==> src/rtl/uart_tx_fifo.sv <==
// rtl/uart_tx_fifo.sv - byte FIFO draining into a UART transmitter via tx_req/tx_busy
//
// Ports:
//   i_clk            system clock, shared with the UART
//   i_reset          asynchronous active-high reset
//   i_wr_data[7:0]   byte to enqueue
//   i_wr_en          enqueue i_wr_data this cycle
//   i_flush          synchronous discard of all queued (not in-flight) bytes
//   o_full           no free entry
//   o_empty          no queued entry
//   o_level          number of queued entries, 0..2^DEPTH_LOG2
//   o_overflow       sticky: a write was dropped while full
//   o_drained        empty, drain FSM idle and UART not busy
//   o_uart_tx_byte   byte presented to the UART
//   o_uart_tx_req    one-cycle transmit request to the UART
//   i_uart_tx_busy   UART is serialising a frame

module uart_tx_fifo #(
    parameter int DEPTH_LOG2 = 4
) (
    input  logic                  i_clk,
    input  logic                  i_reset,
    input  logic [7:0]            i_wr_data,
    input  logic                  i_wr_en,
    input  logic                  i_flush,
    output logic                  o_full,
    output logic                  o_empty,
    output logic [DEPTH_LOG2:0]   o_level,
    output logic                  o_overflow,
    output logic                  o_drained,
    output logic [7:0]            o_uart_tx_byte,
    output logic                  o_uart_tx_req,
    input  logic                  i_uart_tx_busy
);

    localparam int DEPTH = 1 << DEPTH_LOG2;
    localparam logic [DEPTH_LOG2:0] DEPTH_CNT = {1'b1, {DEPTH_LOG2{1'b0}}};

    typedef enum logic [1:0] {
        S_IDLE,
        S_REQ,
        S_WAIT_BUSY,
        S_WAIT_DONE
    } state_t;

    state_t                r_state;
    state_t                w_state_next;

    logic [7:0]            r_mem [DEPTH];
    logic [DEPTH_LOG2-1:0] r_wr_ptr;
    logic [DEPTH_LOG2-1:0] r_rd_ptr;
    logic [DEPTH_LOG2:0]   r_count;
    logic [7:0]            r_tx_byte;
    logic                  r_tx_req;
    logic                  r_overflow;

    logic                  w_full;
    logic                  w_empty;
    logic                  w_push;
    logic                  w_pop;

    assign w_full  = (r_count == DEPTH_CNT);
    assign w_empty = (r_count == '0);

    // Fullness is judged on the registered count, so a write into a full
    // FIFO is dropped even when a pop frees an entry on the same edge.
    assign w_push = i_wr_en && !w_full && !i_flush;

    always_comb begin
        w_state_next = r_state;
        w_pop        = 1'b0;
        case (r_state)
            S_IDLE: begin
                if (!w_empty && !i_uart_tx_busy && !i_flush) begin
                    w_pop        = 1'b1;
                    w_state_next = S_REQ;
                end
            end
            S_REQ: begin
                w_state_next = S_WAIT_BUSY;
            end
            S_WAIT_BUSY: begin
                if (i_uart_tx_busy) begin
                    w_state_next = S_WAIT_DONE;
                end
            end
            S_WAIT_DONE: begin
                if (!i_uart_tx_busy) begin
                    w_state_next = S_IDLE;
                end
            end
            default: begin
                w_state_next = S_IDLE;
            end
        endcase
    end

    always_ff @(posedge i_clk or posedge i_reset) begin
        if (i_reset) begin
            r_state <= S_IDLE;
        end else begin
            r_state <= w_state_next;
        end
    end

    // Storage carries no reset; entries are only observed once written.
    always_ff @(posedge i_clk) begin
        if (w_push) begin
            r_mem[r_wr_ptr] <= i_wr_data;
        end
    end

    always_ff @(posedge i_clk or posedge i_reset) begin
        if (i_reset) begin
            r_wr_ptr   <= '0;
            r_rd_ptr   <= '0;
            r_count    <= '0;
            r_tx_byte  <= 8'h00;
            r_tx_req   <= 1'b0;
            r_overflow <= 1'b0;
        end else begin
            // Request is high only during the REQ state that follows a pop.
            r_tx_req <= w_pop;

            if (w_pop) begin
                r_tx_byte <= r_mem[r_rd_ptr];
            end

            // A flushed write is discarded silently, never counted as overflow.
            if (i_wr_en && w_full && !i_flush) begin
                r_overflow <= 1'b1;
            end

            if (i_flush) begin
                r_wr_ptr <= '0;
                r_rd_ptr <= '0;
                r_count  <= '0;
            end else begin
                if (w_push) begin
                    r_wr_ptr <= r_wr_ptr + 1'b1;
                end
                if (w_pop) begin
                    r_rd_ptr <= r_rd_ptr + 1'b1;
                end
                if (w_push && !w_pop) begin
                    r_count <= r_count + 1'b1;
                end else if (w_pop && !w_push) begin
                    r_count <= r_count - 1'b1;
                end
            end
        end
    end

    assign o_full         = w_full;
    assign o_empty        = w_empty;
    assign o_level        = r_count;
    assign o_overflow     = r_overflow;
    assign o_drained      = w_empty && (r_state == S_IDLE) && !i_uart_tx_busy;
    assign o_uart_tx_byte = r_tx_byte;
    assign o_uart_tx_req  = r_tx_req;

endmodule
==> config.mk <==
export PLATFORM = ihp-sg13g2
export DESIGN_NAME = uart_tx_fifo
export DESIGN_NICKNAME = d
export VERILOG_FILES = /design/src/rtl/uart_tx_fifo.sv
export SDC_FILE = /design/constraint.sdc
export NUM_CORES = 1
export LEC_CHECK = 0
export BUFFER_PORTS_ARGS = -buffer_cell sg13g2_buf_4
export CAP_MARGIN = 30
export CORE_ASPECT_RATIO = 1.75
export CORE_MARGIN = 20
export CORE_UTILIZATION = 65
export CTS_BUF_LIST = sg13g2_buf_4 sg13g2_buf_8 sg13g2_buf_16
export CTS_CLUSTER_SIZE = 7
export DETAILED_ROUTE_END_ITERATION = 16
export HOLD_SLACK_MARGIN = 0.05
export PLACE_DENSITY = 0.91
export SLEW_MARGIN = 20
export SYNTH_ARGS = -nofsm -noshare
export SYNTH_HDL_FRONTEND = slang
export SYNTH_SLANG_ARGS = --single-unit
==> constraint.sdc <==
create_clock -name i_clk -period 1.9 [get_ports i_clk]
set_input_delay 0.38 -clock i_clk [delete_from_list [all_inputs] [get_ports i_clk]]
set_output_delay 0.38 -clock i_clk [all_outputs]
set_load 0.005 [all_outputs]
# Yosys cells after proc, flatten, opt, wreduce, memory -nomap -nowiden
# Memories as Yosys holds them, arrays and structs flattened. A register that Yosys moved wholly into a read port is not among the register bits.
# Cells that the tools add are included.
# word_totals
out_inout_bits,18
n_memories,1
ff_bits,17
elab_cells,55
ram_bits,128
input_bits,13
# memory_table
name,depth,width,rd,rd_clocked_by_memory_dff,wr,line_no,rtl
r_mem,16,8,1,1,1,49,logic [7:0] r_mem [DEPTH];
# op_classes
mux,15
n_reduce_logical,22
add_sub_neg,4
eq_ne,7
# ops
cell,n
$mux W4,4
$mux W5,3
$logic_and A1 B1 Y1,10
$add A4 B1 Y4 const B,2
$pmux W2 S4,1
$logic_not A1 Y1,6
$mux W2,3
$ne A2 B2 Y1 const B,3
$add A5 B1 Y5 const B,1
$eq A5 B5 Y1 const B,1
$logic_not A5 Y1,1
$sub A5 B1 Y5 const B,1
$eq A2 B2 Y1 const B,2
$mux W1,4
$reduce_bool A2 Y1,2
$reduce_and A3 Y1,1
$reduce_bool A3 Y1,1
$eq A2 B1 Y1 const B,1
$logic_not A2 Y1,1

# Depth between registers and ports, before layout
# Gate-level depths: netlist (run 1).
# depth
word_depth,10
ltp_mapped,7
ltp_nobuf,4

# Worst setup path after synthesis (run 1)
# Ideal clock, no wire load.
# synth_path
kind,input port to flip-flop
start,input i_flush
end,memory r_mem[14][0]
path_stages,6
path_slack_ns,0.664
arrival_time_ns,1.119
required_ns,1.782
path_cell_list,buf_8 > nand3b_1 > nor2_1 > nand3_1 > buf_8 > mux2_1
# synth_between
elab_chain_cells,4
# synth_lines
element,line_no,rtl
"start, declared",25,"input logic i_flush,"
$logic_not A1 Y1,67,assign w_push = i_wr_en && !w_full && !i_flush;
$logic_and A1 B1 Y1,67,
$mux W1,108,if (w_push) begin
$mux W1 (implied by the code),109,r_mem[r_wr_ptr] <= i_wr_data;
"end, declared",49,
# Every way passes these cells.

# Final worst setup path (run 1)
# layout_path
start,register r_wr_ptr[0]
end,memory r_mem[1][6]
# layout_lines
element,line_no,rtl
"start, declared",50,logic [DEPTH_LOG2-1:0] r_wr_ptr;
"start signal, assigned",140,r_wr_ptr <= r_wr_ptr + 1'b1;
# Straight into the memory's write port.

==> reports/metrics.csv, run 1 <==
metric,value,unit
total_power,9.25,mW
first_pass_iters,4,
synth_compound_area_share,2.12,%
worstPathRequired,2140,ps
start_kind,flip-flop,
violations,max-fanout violations,
dieHeight,231,µm
setup_viol,0,
fanout_violations,1,
routed_wl,25600,µm
layout.nets,722,
crit_chain,nand2_2 > nor3_1 > nand3_1 > mux2_1,
antenna_left,0,
gp_congestion,0.482,
grtUsageTotal,10.4,%
layout-drive-gt1-share,12.6,%
period_share,87.0,%
netlist_area,13500,µm²
synthXorXnorAreaFrac,0.215,%
swShare,16.8,%
postCtsHoldBufs,0,
cts.repair.resized,0,
period_needed,1650,ps
r2r_setup_slack,250,ps
crit_end,r_mem[1][6],
num_io_pins,31,
hold_ws,182,ps
r2r-start,r_wr_ptr[0],
r2r_end,r_mem[1][6],
hpwl,17000,µm
ys_warn_count,1,
leakage,400,nW
startpoint,r_wr_ptr[0],
p_sw,1.55,mW
numCtsBuffers,49,
slowest_stage,nand3_1,
clk_latency,380,ps
skew,15.6,ps
cp_slowest_stage_delay,580,ps
grt_remaining_overflow,0,
clock-root-buffer,buf_8,
clkPwrFrac,39.2,%
hold_viol_final,0,
route.detailed.drc,0,
power.internal,7.70,mW
fin_util,79.4,%
placed_cells,658,
rsz0062_at_grt,false,
crit_fanout,8,
ys_ff_latch,153,
post-cts-setup-buffers,0,
synth_comb_area_leader,multiplexers,
min_path_cells,2,
ys_types,34,
fin_tns_setup,0,ps
placed_area,14400,µm²
core_area,20100,µm²
max_freq,605,MHz
clock-sinks,153,
clockBufferDepth,3,
antenna_found_initial,0,
post-place-ws,122,ps
grt_pass1_wl,39300,µm
path_class,flip-flop to flip-flop,
status,"complete, but fails checks",
io_buffer_count,30,
power_density,580,nW/µm²
mostFrequentLayoutCells,"dfrbpq_1 (153), mux2_1 (138), tiehi (128)",
clkTransAtPathRegs,30,ps
cts_tree,done,
critPathCaptureType,flip-flop,
rows,49,
worstMarginPinSlew,623,ps
die_w,149,µm
finalNonFillerCells,714,
seq_power_share,53.3,%
slew_viol_final,0,
grt_max_degree,17,
vias,4916,
mostFrequentLayoutCell,dfrbpq_1,
yosysSeqAreaShare,55.5,%
layout_setup_ws,247,ps
drt-initial-drc-count,323,
areaGrowthSynthToFinish,18.2,%
nWellTaps,0,
synthMuxAreaShare,29.8,%
start_util,67.2,%
antenna_cells,0,
ir_worst_vdd,9.13,mV
die_area,34300,µm²
pwr-share-comb,7.5,%
htree_levels,5,
worstPathArrival,1890,ps
synthCells,500,
routedWlPerCell,35.8,µm
post-route-cell-area,16000,µm²
postSynthAreaPerCell,27.0,µm²
slew_headroom,75.1,%
r2r_cells,4,
viasPerCell,6.89,
hp-class,input pin to flip-flop,
cap_violations,0,
grt_pass1_vias,5095,
synth-simple-area-share,5.46,%
==> cell type report <==
cell class | instances | area (µm²)
fillers | 625 | 4140
clock buffers | 49 | 1500
tie cells | 128 | 929
inverters | 9 | 50.8
flip-flops and latches | 153 | 7500
multi-input cells | 280 | 5080
clock inverters | 7 | 38.1
repair buffers | 88 | 860
==> worst max-delay path: cells and delay by family (launching register included) <==
kind	cells	cell delay, ps
AND/OR/NAND/NOR	3	1010
multiplexers	1	240
flip-flops	1	260
==> worst min-delay path by stage <==
stage	slack, ps	from	to
6_report	180	i_flush	r_wr_ptr[2]
3_5_place_dp	280	o_overflow	o_overflow
4_1_cts	180	i_flush	r_wr_ptr[2]
2_1_floorplan	270	o_overflow	o_overflow
3_3_place_gp	280	o_overflow	o_overflow
5_1_grt	150	i_flush	r_wr_ptr[2]
==> cell usage after synthesis, drive strengths merged <==
cell,n,area (µm²)
nor3,4,36.3
tiehi,1,7.26
or2,1,9.07
a21o,4,50.8
a21oi,11,111
nand3,19,172
mux4,40,1520
nor2b,5,45.4
or4,2,29.0
inv,9,50.8
nand3b,3,38.1
o21ai,9,81.6
nand2b,2,18.1
nor4,6,109
nor2,14,102
dfrbpq,153,7500
and3,2,25.4
nand2,5,39.9
or3,4,52.6
mux2,138,2500
and2,3,27.2
a221oi,3,43.5
nand4,3,32.7
xnor2,2,29.0
buf,57,864
==> kinds of logic (layout without fill, tap and decap cells) <==
| logic type | count (synthesis) | after routing |
|---|---|---|
| mux | 178 | 178 |
| flops | 153 | 153 |
| simple gates | 73 | 73 |
| buf+inv | 66 | 153 |
| compound gates | 27 | 27 |
| xor+xnor | 2 | 2 |
| other cells | 1 | 128 |
==> sequential cells by signal (all words and copies together) (netlist names) <==
| signal | flops |
|---|---|
| r_state | 2 |
| o_uart_tx_byte | 8 |
| r_mem | 128 |
| o_level | 5 |
| r_rd_ptr | 4 |
| o_overflow | 1 |
| o_uart_tx_req | 1 |
| r_wr_ptr | 4 |
==> metal layers <==
layer | wire (µm) | track usage [%] | vias to the layer above | part of all wire [%]
Metal1 | - | - | 2295 | -
Metal2 | 14600 | 29.3 | 2376 | 57
Metal3 | 9260 | 13.2 | 243 | 36
Metal4 | 1630 | 0.823 | 2 | 6.4
Metal5 | 14 | 0 | - | 0.055
==> power groups by stage <==
stage | Clock [mW] | Sequential, mW | Combinational [mW]
6_report | 3.63 | 4.93 | 0.697
5_1_grt | 3.78 | 4.95 | 0.753
4_1_cts | 3.63 | 4.93 | 0.694
3_5_place_dp | 0 | 4.96 | 0.672
3_3_place_gp | 0 | 4.94 | 0.644
2_1_floorplan | 0 | 4.90 | 0.499
Note: power is estimated with default switching activity, not from simulation.
==> inputs of run 2 (changes only) <==
--- a/config.mk
+++ b/config.mk
@@ -7,7 +7,6 @@
 export LEC_CHECK = 0
 export BUFFER_PORTS_ARGS = -buffer_cell sg13g2_buf_4
 export CAP_MARGIN = 30
-export CORE_ASPECT_RATIO = 1.75
 export CORE_MARGIN = 20
 export CORE_UTILIZATION = 65
 export CTS_BUF_LIST = sg13g2_buf_4 sg13g2_buf_8 sg13g2_buf_16
@@ -15,6 +14,7 @@
 export DETAILED_ROUTE_END_ITERATION = 16
 export HOLD_SLACK_MARGIN = 0.05
 export PLACE_DENSITY = 0.91
+export SKIP_LAST_GASP = 1
 export SLEW_MARGIN = 20
 export SYNTH_ARGS = -nofsm -noshare
 export SYNTH_HDL_FRONTEND = slang
==> run 2 against run 1 <==
  * The run still ends with max-fanout violations unresolved
  * Power up 0.12%
  * Utilization up 0.13 points
  * Routed wire length down 3.2%
==> reports/metrics.csv, run 2 (synthesis results as in run 1) <==
metric,value,unit
status,"complete, but fails checks",
violations,max-fanout violations,
grtUsageTotal,9.95,%
first_pass_iters,4,
clk_latency,380,ps
die_w,184,µm
nWellTaps,0,
antenna_left,0,
grt_pass1_vias,4916,
setup_viol,0,
dieHeight,184,µm
ir_worst_vdd,5.85,mV
crit_fanout,6,
fin_tns_setup,0,ps
critPathCaptureType,output port,
post-cts-setup-buffers,0,
period_needed,1720,ps
viasPerCell,6.57,
hold_viol_final,0,
largest_reg_flops,128,
clock-root-buffer,buf_8,
slew_viol_final,0,
slew_headroom,85.1,%
rows,37,
worstMarginPinSlew,374,ps
hpwl,16300,µm
routed_wl,24700,µm
skew,25.6,ps
io_buffer_count,30,
worstPathRequired,1520,ps
hp-class,input pin to flip-flop,
mostFrequentLayoutCells,"dfrbpq_1 (153), mux2_1 (138), tiehi (128)",
layout.nets,723,
antenna_found_initial,0,
mostFrequentLayoutCell,dfrbpq_1,
gp_congestion,0.472,
start_util,67.2,%
max_freq,581,MHz
die_area,33900,µm²
htree_levels,5,
route.detailed.drc,0,
grt_remaining_overflow,0,
numCtsBuffers,49,
grt_pass1_wl,37500,µm
clock-sinks,153,
power_density,580,nW/µm²
postCtsHoldBufs,0,
num_io_pins,31,
cts.repair.resized,0,
drt-initial-drc-count,337,
leakage,400,nW
grt_max_degree,17,
clkTransAtPathRegs,30,ps
worstPathArrival,1340,ps
cap_violations,0,
fanout_violations,1,
start_kind,flip-flop,
hold_ws,188,ps
core_area,20100,µm²
vias,4696,
cts_tree,done,
antenna_cells,0,
path_class,flip-flop to output port,
clockBufferDepth,3,
total_power,9.27,mW
regMostFlops,r_mem,
rsz0062_at_grt,false,
areaGrowthSynthToFinish,18.3,%
routedWlPerCell,34.6,µm
period_share,90.6,%
layout-drive-gt1-share,12.9,%
[run 2: path summary, 6_finish.rpt]
kind | from | endpoint | slack [ps] | cells past startpoint
min in group asynchronous | i_reset | o_uart_tx_byte[4] | 370 | 2
max | o_level[1] | o_full | 180 | 4
max reg2reg | o_level[1] | r_mem[10][4] | 320 | 6
min | i_flush | r_wr_ptr[2] | 190 | 2
min reg2reg | o_overflow | o_overflow | 290 | 1
max in group asynchronous | i_reset | r_wr_ptr[2] | 1220 | 3
[run 2: worst max-delay path, cell delays in order, from the launching register on]
cell and delay (ps):
dfrbpq_1 210, buf_1 140, or4_1 290, nor2_1 190, buf_4 150
[run 2: stage by stage]
stage / worst slack, ps / instances / area, µm² / utilization (%)
after floorplan: 664 / 627 / 14400 / -
after global placement: 402 / 659 / 14400 / 71.9
final: 178 / 715 / 16000 / 79.6
after detailed placement: 365 / 659 / 14400 / 71.9
after global routing: 82.7 / 715 / 16000 / 79.6
after CTS: 165 / 715 / 16000 / 79.6
[run 2: metal layers]
layer   vias up  GRT usage (%)  routed length (µm)  share of wire (%)
Metal5        -              0                  21              0.085
Metal2     2242           26.5               13800                 56
Metal3      148           14.3               10100                 41
Metal4        4          0.469                 897                3.6
Metal1     2302              -                   -                  -
[run 2: cell type report]
| type | instances | area (µm²) |
|---|---|---|
| tie cells | 128 | 929 |
| multi-input cells | 280 | 5080 |
| inverters | 9 | 50.8 |
| flip-flops and latches | 153 | 7500 |
| clock inverters | 7 | 38.1 |
| fillers | 619 | 4100 |
| clock buffers | 49 | 1500 |
| repair buffers | 89 | 871 |
[run 2: power by group]
group	internal [mW]	switching [mW]
Clock	2.51	1.13
Combinational	0.409	0.293
Sequential	4.79	0.138
Total	7.70	1.56
